File: src/rtl/ws2812_driver.sv
// ws2812_driver: serialises 24-bit GRB pixel colours onto a single WS2812 data
// line, one frame of NUM_PIXELS pixels at a time, with a low latch period
// between frames.
//
// Ports
//   clk          single clock (100 MHz at the default timing parameters)
//   reset        asynchronous, active-high reset
//   enable       allows a new frame to start once the latch period has elapsed
//   pixel_color  colour of pixel next_px_num: G=[7:0], R=[15:8], B=[23:16]
//   next_px_num  index of the pixel whose colour is loaded next
//   ws2812_dout  registered serial output to the LED strip
//   frame_done   one-cycle pulse when the last bit period of a frame ends
//
// State  | meaning
// LATCH  | line held low, latch counter runs up and saturates at T_LATCH-1
// SEND   | shifting out pixel bits, one T_BIT period per bit
module ws2812_driver #(
  parameter int NUM_PIXELS = 48,
  parameter int T0H        = 40,
  parameter int T1H        = 80,
  parameter int T_BIT      = 125,
  parameter int T_LATCH    = 5000
) (
  input  logic        clk,
  input  logic        reset,
  input  logic        enable,
  input  logic [23:0] pixel_color,
  output logic [5:0]  next_px_num,
  output logic        ws2812_dout,
  output logic        frame_done
);

  localparam int BW = $clog2(T_BIT + 1);
  localparam int LW = $clog2(T_LATCH + 1);

  localparam logic [BW-1:0] BIT_LAST   = BW'(T_BIT - 1);
  localparam logic [BW-1:0] T0H_C      = BW'(T0H);
  localparam logic [BW-1:0] T1H_C      = BW'(T1H);
  localparam logic [LW-1:0] LATCH_LAST = LW'(T_LATCH - 1);
  localparam logic [5:0]    PX_LAST    = 6'(NUM_PIXELS - 1);

  typedef enum logic {LATCH, SEND} state_t;

  state_t        state;
  logic [LW-1:0] latch_cnt;
  logic [BW-1:0] bit_cnt;
  logic [BW-1:0] bit_cnt_nx;
  logic [BW-1:0] hi_lim;
  logic [4:0]    bit_idx;
  logic [23:0]   shreg;
  logic [5:0]    px_cnt;
  logic [5:0]    next_px_inc;
  logic [23:0]   load_seq;

  // Reorder the colour so the first bit on the wire sits at shreg[23]:
  // G byte first, then R, then B, each MSB first.
  assign load_seq    = {pixel_color[7:0], pixel_color[15:8], pixel_color[23:16]};
  assign bit_cnt_nx  = bit_cnt + BW'(1);
  assign hi_lim      = shreg[23] ? T1H_C : T0H_C;
  assign next_px_inc = (next_px_num == PX_LAST) ? 6'd0 : next_px_num + 6'd1;

  always_ff @(posedge clk or posedge reset) begin
    if (reset) begin
      state       <= LATCH;
      latch_cnt   <= '0;
      bit_cnt     <= '0;
      bit_idx     <= '0;
      shreg       <= '0;
      px_cnt      <= '0;
      next_px_num <= '0;
      ws2812_dout <= 1'b0;
      frame_done  <= 1'b0;
    end else begin
      frame_done <= 1'b0;
      case (state)
        LATCH: begin
          ws2812_dout <= 1'b0;
          if (latch_cnt != LATCH_LAST) begin
            latch_cnt <= latch_cnt + LW'(1);
          end else if (enable) begin
            // Count 0 of every bit is high for both symbols, so the line
            // rises on the load edge itself.
            state       <= SEND;
            shreg       <= load_seq;
            bit_cnt     <= '0;
            bit_idx     <= '0;
            px_cnt      <= '0;
            next_px_num <= next_px_inc;
            ws2812_dout <= 1'b1;
          end
        end

        SEND: begin
          if (bit_cnt == BIT_LAST) begin
            if (bit_idx == 5'd23) begin
              if (px_cnt == PX_LAST) begin
                state       <= LATCH;
                latch_cnt   <= '0;
                px_cnt      <= '0;
                frame_done  <= 1'b1;
                ws2812_dout <= 1'b0;
              end else begin
                // Back-to-back pixel load, no idle cycle in between.
                shreg       <= load_seq;
                bit_cnt     <= '0;
                bit_idx     <= '0;
                px_cnt      <= px_cnt + 6'd1;
                next_px_num <= next_px_inc;
                ws2812_dout <= 1'b1;
              end
            end else begin
              shreg       <= {shreg[22:0], 1'b0};
              bit_idx     <= bit_idx + 5'd1;
              bit_cnt     <= '0;
              ws2812_dout <= 1'b1;
            end
          end else begin
            bit_cnt     <= bit_cnt_nx;
            ws2812_dout <= (bit_cnt_nx < hi_lim);
          end
        end
      endcase
    end
  end

endmodule

File: config.mk
export PLATFORM = asap7
export DESIGN_NAME = ws2812_driver
export DESIGN_NICKNAME = d
export VERILOG_FILES = /design/src/rtl/ws2812_driver.sv
export SDC_FILE = /design/constraint.sdc
export NUM_CORES = 1
export LEC_CHECK = 0
export BUFFER_PORTS_ARGS = -buffer_cell BUFx3_ASAP7_75t_R
export CAP_MARGIN = 25
export CORE_ASPECT_RATIO = 1.25
export CORE_MARGIN = 1.2
export CORE_UTILIZATION = 50
export CORNER = BC
export DETAILED_ROUTE_END_ITERATION = 8
export GPL_TIMING_DRIVEN = 0
export PLACE_DENSITY = 0.68
export SLEW_MARGIN = 40
export SYNTH_ARGS = -nofsm -noshare
export SYNTH_HDL_FRONTEND = slang
export SYNTH_SLANG_ARGS = --single-unit
File: constraint.sdc
# times in ps, capacitances in fF
create_clock -name clk -period 260 [get_ports clk]
set_input_delay 52 -clock clk [delete_from_list [all_inputs] [get_ports clk]]
set_output_delay 52 -clock clk [all_outputs]
set_load 5 [all_outputs]
==> results of run 1 <==
==> kinds of logic after synthesis <==
kind of cell           after synthesis  synth area share [%]
AND/OR/NAND/NOR                    116                  19.9
XOR/XNOR                             4                  1.17
other                                1                0.0795
buffers and inverters               64                  7.05
AO/OA/AOI/OAI                      140                  27.7
flip-flops                          64                  44.1
==> worst max-delay path: stages (launching register included) <==
cell         delay [ps]
DFFASRHQNx1          57
OR4x1                44
NOR3x1               19
AO21x1               22
BUFx3                23
NOR2x2               20
BUFx3                29
AOI21x1              11
==> metal layers <==
metal	GRT usage, %	part of all wire, %
M7	0	0
M6	0	0
M5	3.06	3.0
M4	1.87	8.4
M3	17.3	52
M2	17.3	37
==> area by class of cell <==
type | instances | area [um^2]
repair buffers | 36 | 3.62
well taps | 84 | 2.45
clock buffers | 12 | 1.46
flip-flops and latches | 64 | 24.3
inverters | 39 | 1.74
clock inverters | 2 | 0.160
tie cells | 64 | 2.80
fillers | 606 | 39.9
plain buffers | 25 | 2.16
multi-input cells | 260 | 26.8
==> per-stage QoR <==
step	hold slack (ps)	instances	total power (uW)	util [%]
after global placement	38.3	570	335	60.0
after floorplan	36.9	452	319	-
after global routing	12.4	586	625	62.2
after detailed placement	38.4	572	338	60.6
after CTS	13.4	586	611	62.2
final	13.4	586	608	62.2
==> sequential cells by signal, indices dropped and copies added (netlist names) <==
name and count:
next_px_num 6, px_cnt 6, frame_done 1, ws2812_dout 1
shreg 24, bit_idx 5, latch_cnt 13, bit_cnt 7
state 1
==> worst max-delay path by stage <==
stage	start	endpoint	slack, ps	cells after the start
final	px_cnt[1]	shreg[19]	16	7
after global routing	px_cnt[1]	shreg[19]	6	7
after CTS	latch_cnt[7]	next_px_num[0]	16	6
after detailed placement	latch_cnt[7]	next_px_num[0]	19	6
after global placement	px_cnt[1]	bit_idx[0]	19	7
after floorplan	latch_cnt[7]	next_px_num[2]	38	6
==> power by group through the flow <==
stage               Combinational [uW]  Sequential (uW)  Clock (uW)
finish                            57.0              275         276
global route                      60.0              275         290
CTS                               56.9              275         280
detailed placement                56.7              282           0
global placement                  52.0              283           0
floorplan                         36.4              282           0
==> placed cells by master (no fill, tap or decap), drive strengths merged, types with 6 or more instances in the layout <==
master,netlist,routed
OR5,6,6
BUF,25,73
OR3,18,18
NAND2,11,11
AOI21,27,27
OR2,6,6
TIEHI,1,64
OA21,41,41
AND3,11,11
AO221,7,7
AO21,36,36
OR4,9,9
INV,39,41
NOR2,38,38
DFFASRHQN,64,64
OAI21,14,14
AND2,8,8
==> results.md, run 1 <==
- Detailed router's first-iteration violation count: 85
- Core ar.: 105 um^2
- Antenna diodes: 0
- Synth Register Bits: 64
- Fmax: 4090 MHz
- Synth Cell Area: 55.0 um^2
- H-tree lvl count: 3
- Clock latency on the worst-skew pair: 47 ps
- Reg-to-reg endpoint: shreg[19]
- Post-CTS sizing: 0
- Worst min-delay path class: primary input to async pin
- Sw Ratio: 27.4%
- Final setup fails: 0
- Synthesized area per cell: 0.141 um^2
- Via count of the first global-routing pass: 3779
- P_int: 441 uW
- Psw: 167 uW
- Max-cap violations: 0
- Worst reg-to-reg setup slack: 16 ps
- M3 wire length: 554 um
- Count of hold-fix buffers inserted at cts: 0
- Post-CTS Setup Repair Bufs: 0
- Slew HR: 82.1%
- M4 routed WL: 89 um
- DP Wirelength: 784 um
- Req. time, crit path: 292 ps
- Synth Instances: 389
- Die Y-Extent: 14.1 um
- Fin crit period: 244 ps
- Share of layout cells above drive strength 1: 28.3%
- P&R area growth vs syn: 19.0%
- Final hold vios: 0
- PnR worst setup slack: 15.5 ps
- DRT M2 WL: 390 um
- FFs w/ async S/R, synth: 100%
- CP Max Fanout: 10
- CP endpoint kind: register
- IO Port Bufs: 34
- Io pins: 35
- Maximum vdd drop: 2950 uV
- Starting Density: 52.2%
- TritonCTS Buffers: 9
- Seq pwr share: 45.2%
- Worst Tran Pin Value: 57.2 ps
- P_leak: 0.0345 uW
- Combinational group share of total power: 9.4%
- Primary FF master, synth: DFFASRHQNx1
- Final #Nets: 526
- Vias per inst: 6.77
- Fin crit share: 94.0%
- Gpl congestion: 0.529
- Arr. time, crit path: 276 ps
- TritonCTS Sinks: 64
- Clock skew: 3.10 ps
- Clock share of power: 45.4%
- Synth top area share: 44.1%
- Cell Area, Placed: 63.8 um^2
- Status: finished clean
- First-pass GRT wire length: 1740 um
- DRT antenna net count: 0
- Largest area contributor in the netlist: DFFASRHQNx1
- Clock slew at reported path FFs: 16 ps
- Top-count cell post-synth: DFFASRHQNx1
- Crit path launch type: register
- Wire length per cell: 1.82 um
- Synth Warn #: 1
- Critical setup path kind: register to register
- Synth top cells by count: 64 x DFFASRHQNx1, 41 x OA21x2, 38 x INVx1
- DRT Wirelength: 1070 um
- # DRC: 0
- FP Rows: 42
- Register area share after synthesis: 44.1%
- Vias: 3968
- Synth area leaders: DFFASRHQNx1 44%, OA21x2 7.6%, NOR2x1 5.9%
- R2R cell count: 7
- Reg-to-Reg Start: px_cnt[1]
- Unique masters post-synth: 32
- Post-route setup TNS: 0 ps
- CTS tree: built
- All-Layer GR Usage: 8.13%
- Post-place setup slack: 19.2 ps
- Slew Viols, Final: 0
- Grt total ovfl: 0
- Power density cells: 9290 mW/mm^2
- Final Cell Area: 65.5 um^2
- Drt first pass iters: 4
- Die area: 166 um^2
- Unrepaired setup endpoints after global routing: no
- Die W: 11.8 um
- Largest net degree at the start of global routing: 27
- Maximum root-to-sink buffer count: 2
- Clock root buffer: BUFx4
(Power assumes the default switching activity.)
==> run 2: changes to the inputs <==
--- a/config.mk
+++ b/config.mk
@@ -11,6 +11,7 @@
 export CORE_MARGIN = 1.2
 export CORE_UTILIZATION = 50
 export CORNER = BC
+export CTS_BUF_LIST = BUFx4_ASAP7_75t_R BUFx8_ASAP7_75t_R
 export DETAILED_ROUTE_END_ITERATION = 8
 export GPL_TIMING_DRIVEN = 0
 export PLACE_DENSITY = 0.68
==> results.md, run 2 (synthesized netlist as in run 1, its figures left out) <==
- Status: finished clean (unchanged)
- Share of layout cells above drive strength 1: 28.3% (unchanged)
- IO Port Bufs: 34 (unchanged)
- Post-CTS Setup Repair Bufs: 0 (unchanged)
- Die area: 166 um^2 (unchanged)
- Most flops, register: shreg (unchanged)
- Post-place setup slack: 19.2 ps (unchanged)
- Final hold vios: 0 (unchanged)
- Reg-to-Reg Start: px_cnt[1] (unchanged)
- Worst reg-to-reg setup slack: 16 ps (about the same)
- M4 usage: 1.87% (unchanged)
- # DRC: 0 (unchanged)
- Max-cap violations: 0 (unchanged)
- Maximum root-to-sink buffer count: 2 (unchanged)
- Req. time, crit path: 291 ps (was 292 ps)
- H-tree lvl count: 3 (unchanged)
- Drt first pass iters: 4 (unchanged)
- Clock skew: 3.25 ps (was 3.10 ps)
- CP endpoint kind: register (unchanged)
- TritonCTS Buffers: 9 (unchanged)
- Fin crit share: 94.0% (about the same)
- Most frequent cells in the layout: 64 x DFFASRHQNx1, 64 x TIEHIx1, 41 x OA21x2 (unchanged)
- P&R area growth vs syn: 18.4% (was 19.0%)
- DRT antenna net count: 0 (unchanged)
- Slew HR: 81.9% (was 82.1%)
- Slew Viols, Final: 0 (unchanged)
- Core ar.: 105 um^2 (unchanged)
- TritonCTS Sinks: 64 (unchanged)
- Via count of the first global-routing pass: 3784 (was 3779)
- Biggest regs: shreg (24), latch_cnt (13), bit_cnt (7) (unchanged)
- Vias per inst: 6.76 (was 6.77)
- Inst Count DP: 572 (unchanged)
- Worst Tran Pin Value: 57.8 ps (was 57.2 ps)
- Count of hold-fix buffers inserted at cts: 0 (unchanged)
- All-Layer GR Usage: 8.18% (was 8.13%)
- Family with the most delay on the worst path: simple AND/OR/NAND/NOR gates (unchanged)
- Grt total ovfl: 0 (unchanged)
- Post-CTS sizing: 0 (unchanged)
- Worst Path Buf+Inv: 2 (unchanged)
- Die Y-Extent: 14.1 um (unchanged)
- Post-route setup TNS: 0 ps (unchanged)
- Io pins: 35 (unchanged)
- CP Max Fanout: 10 (unchanged)
- Final Non-Filler Cells: 586 (unchanged)
- Final setup fails: 0 (unchanged)
- Detailed router's first-iteration violation count: 63 (was 85)
- Starting Density: 52.2% (unchanged)
- Unrepaired setup endpoints after global routing: no (unchanged)
- DRT Wirelength: 1070 um (about the same)
- R2R cell count: 7 (unchanged)
- Clock slew at reported path FFs: 16 ps (about the same)
- Gpl congestion: 0.529 (unchanged)
- DP Wirelength: 784 um (unchanged)
- First-pass GRT wire length: 1750 um (was 1740 um)
- Delay of the slowest critical-path stage: 57 ps (about the same)
- Largest net degree at the start of global routing: 27 (unchanged)
- Tot Pwr: 564 uW (was 608 uW)
- Power density cells: 8650 mW/mm^2 (was 9290 mW/mm^2)
- CP most frequent cell: BUFx3 (unchanged)
- Slowest CP cell: DFFASRHQNx1 (unchanged)
- Arr. time, crit path: 276 ps (about the same)
- M2 Use GR: 17.3% (about the same)
- Reg-to-reg endpoint: shreg[19] (unchanged)
- Die W: 11.8 um (unchanged)
- M3 global-route usage: 17.4% (was 17.3%)
- GRT Max-Usage Layer: M3 (unchanged)
- CTS tree: built (unchanged)
- Fmax: 4090 MHz (about the same)
- Final #Nets: 526 (unchanged)
- Worst min-delay path class: primary input to async pin (unchanged)
- PnR worst setup slack: 15.6 ps (was 15.5 ps)
- Crit path launch type: register (unchanged)
- Fin crit period: 244 ps (about the same)
- Max FFs per register: 24 (unchanged)
- Vias: 3963 (was 3968)
- Wire length per cell: 1.82 um (about the same)
- Clock root buffer: BUFx4 (unchanged)
- P_leak: 0.0341 uW (was 0.0345 uW)
- Antenna diodes: 0 (unchanged)
- Maximum vdd drop: 2830 uV (was 2950 uV)
- Critical setup path kind: register to register (unchanged)
- Worst-path cell chain: OR4x1, NOR3x1, AO21x1, BUFx3, NOR2x2, BUFx3, AOI21x1 (unchanged)
- Clock latency on the worst-skew pair: 47 ps (about the same)
- FP Rows: 42 (unchanged)
## run 2: changes by cell type in the layout (fill, tap and decap cells not counted), sizes merged
| cell | delta |
|---|---|
| BUF | -2 |
| INV | +2 |
## run 2: worst max-delay path by stage
stage,to,startpoint,cells past startpoint
after floorplan,next_px_num[2],latch_cnt[7],6
after global placement,bit_idx[0],px_cnt[1],7
after detailed placement,next_px_num[0],latch_cnt[7],6
after CTS,next_px_num[0],latch_cnt[7],6
after global routing,shreg[19],px_cnt[1],7
final,shreg[19],px_cnt[1],7
## run 2: layout make-up
class                   count  area, um^2
tie cells                  64        2.80
plain buffers              25        2.16
flip-flops and latches     64        24.3
repair buffers             36        3.62
fillers                   609        40.2
well taps                  84        2.45
multi-input cells         260        26.8
clock inverters             4       0.277
clock buffers              10        1.02
inverters                  39        1.74
## run 2: per-layer routing
metal | part of all wire, % | routed length [um] | up-vias
M2 | 37 | 392 | 2244
M4 | 8.3 | 89 | 25
M5 | 3.0 | 32 | 0
M6 | 0 | 0 | 0
M3 | 52 | 555 | 181
M7 | 0 | 0 | -
M1 | - | - | 1513
## run 2: per-stage QoR
stage	hold slack [ps]	utilization (%)	cell area, um^2
2_1_floorplan	36.9	-	57.8
3_3_place_gp	38.3	60.0	63.2
3_5_place_dp	38.4	60.6	63.8
4_1_cts	13.4	61.8	65.1
5_1_grt	12.5	61.8	65.1
6_report	14.2	61.8	65.1
## run 2: power by group
part	internal [uW]	switching (uW)
combinational	27.4	29.6
sequential	271	3.97
clock	98.2	134
total	396	167
==> run 3: changes to the inputs <==
--- a/config.mk
+++ b/config.mk
@@ -15,6 +15,7 @@
 export DETAILED_ROUTE_END_ITERATION = 8
 export GPL_TIMING_DRIVEN = 0
 export PLACE_DENSITY = 0.68
+export RECOVER_POWER = 25
 export SLEW_MARGIN = 40
 export SYNTH_ARGS = -nofsm -noshare
 export SYNTH_HDL_FRONTEND = slang
==> results.md, run 3 (synthesized netlist as in run 1, its figures left out) <==
- Most flops, register: shreg (unchanged)
- Delay of the slowest critical-path stage: 57 ps (about the same)
- Die area: 166 um^2 (unchanged)
- CP endpoint kind: register (unchanged)
- # DRC: 0 (unchanged)
- DP Wirelength: 784 um (unchanged)
- Slew HR: 72.2% (was 81.9%)
- DRT Wirelength: 1070 um (about the same)
- Starting Density: 52.2% (unchanged)
- Die W: 11.8 um (unchanged)
- Largest net degree at the start of global routing: 27 (unchanged)
- Status: finished clean (unchanged)
- Worst min-delay path class: primary input to register (was primary input to async pin)
- Maximum root-to-sink buffer count: 2 (unchanged)
- Final Cell Area: 64.6 um^2 (was 65.1 um^2)
- Count of hold-fix buffers inserted at cts: 0 (unchanged)
- Core ar.: 105 um^2 (unchanged)
- Gpl congestion: 0.529 (unchanged)
- Inst Count DP: 572 (unchanged)
- Clock latency on the worst-skew pair: 47 ps (about the same)
- Worst-path cell chain: OR4x1, NOR3x1, AO21x1, BUFx3, NOR2x2, BUFx3, AOI21x1 (unchanged)
- CP most frequent cell: BUFx3 (unchanged)
- Final setup fails: 0 (unchanged)
- Clock slew at reported path FFs: 16 ps (about the same)
- Vias: 3964 (was 3963)
- CP startpoint: px_cnt[1] (unchanged)
- Fmax: 4090 MHz (about the same)
- Detailed router's first-iteration violation count: 67 (was 63)
- Vias per inst: 6.76 (about the same)
- Crit path launch type: register (unchanged)
- Worst Tran Pin Value: 89.1 ps (was 57.8 ps)
- P_leak: 0.0335 uW (was 0.0341 uW)
- CP Max Fanout: 10 (unchanged)
- TritonCTS Sinks: 64 (unchanged)
- H-tree lvl count: 3 (unchanged)
- Final #Nets: 526 (unchanged)
- Req. time, crit path: 291 ps (about the same)
- Via count of the first global-routing pass: 3784 (unchanged)
- IO Port Bufs: 34 (unchanged)
- First-pass GRT wire length: 1750 um (unchanged)
- Io pins: 35 (unchanged)
- Critical setup path kind: register to register (unchanged)
- Share of layout cells above drive strength 1: 28.1% (was 28.3%)
- Fin crit period: 244 ps (about the same)
- Slowest CP cell: DFFASRHQNx1 (unchanged)
- Unrepaired setup endpoints after global routing: no (unchanged)
- All-Layer GR Usage: 8.18% (unchanged)
- Power density cells: 8670 mW/mm^2 (was 8650 mW/mm^2)
- Die Y-Extent: 14.1 um (unchanged)
- Clock skew: 3.26 ps (was 3.25 ps)
- Reg-to-Reg Start: px_cnt[1] (unchanged)
- Slew Viols, Final: 0 (unchanged)
- Most frequent cells in the layout: 64 x DFFASRHQNx1, 64 x TIEHIx1, 41 x OA21x2 (unchanged)
- P&R area growth vs syn: 17.5% (was 18.4%)
- TritonCTS Buffers: 9 (unchanged)
- Final hold vios: 0 (unchanged)
- Maximum vdd drop: 2830 uV (about the same)
- Final Non-Filler Cells: 586 (unchanged)
- Antenna diodes: 0 (unchanged)
- Arr. time, crit path: 276 ps (about the same)
- FP Rows: 42 (unchanged)
- CTS tree: built (unchanged)
- Max FFs per register: 24 (unchanged)
- Hold path start: pixel_color[16]
- Cell Area, Placed: 63.8 um^2 (unchanged)
- Post-CTS sizing: 0 (unchanged)
- Post-CTS Setup Repair Bufs: 0 (unchanged)
- Biggest regs: shreg (24), latch_cnt (13), bit_cnt (7) (unchanged)
- Drt first pass iters: 3 (was 4)
- Fin crit share: 93.9% (was 94.0%)
- Max-cap violations: 0 (unchanged)
- Clock root buffer: BUFx4 (unchanged)
- Post-route setup TNS: 0 ps (unchanged)
- DRT antenna net count: 0 (unchanged)
- Wire length per cell: 1.82 um (about the same)
- Grt total ovfl: 0 (unchanged)
==> run 3: per-layer routing <==
metal | part of all wire [%] | vias up | wire length, um | GRT usage (%)
M6 | 0 | 0 | 0 | 0
M3 | 52 | 197 | 556 | 17.4
M2 | 36 | 2229 | 388 | 17.3
M7 | 0 | - | 0 | 0
M5 | 3.0 | 0 | 32 | 3.21
M1 | - | 1513 | - | -
M4 | 8.6 | 25 | 92 | 1.87
==> run 3: stage by stage <==
step	util, %	worst slack [ps]	total power [uW]	hold WS, ps
after detailed placement	60.6	19.2	338	38.4
after floorplan	-	38.5	319	36.9
after CTS	61.8	16.1	567	13.4
final	61.4	15.7	560	17.3
after global placement	60.0	19.2	335	38.3
after global routing	61.4	5.81	577	15.8
==> run 3: layout make-up <==
cell class	count	area, um^2
buffer	25	2.16
sequential	64	24.3
multi-input combinational	260	26.8
inverter	39	1.72
fill	615	40.7
timing repair buffer	36	3.11
tap	84	2.45
tie	64	2.80
clock inverter	4	0.277
clock buffer	10	1.02
==> run 3: final timing paths <==
check,slack [ps],to,depth (start not counted)
worst max-delay path,16,shreg[19],7
worst min register to register,39,next_px_num[5],1
min in group asynchronous,22,shreg[18],2
max in group asynchronous,158,latch_cnt[5],3
worst max register to register,16,shreg[19],7
worst min-delay path,17,shreg[0],2
==> run 3: where the power goes <==
group	switching (uW)	total (uW)	internal [uW]
logic	29.1	53.3	24.2
registers	3.99	275	271
clock network	134	232	98.2
total	167	560	393
==> run 3: critical path, delay by kind of cell, from the launching register on <==
kind,cells,cell delay (ps)
simple gates,3,83
flops,1,57
buf+inv,2,52
compound gates,2,33
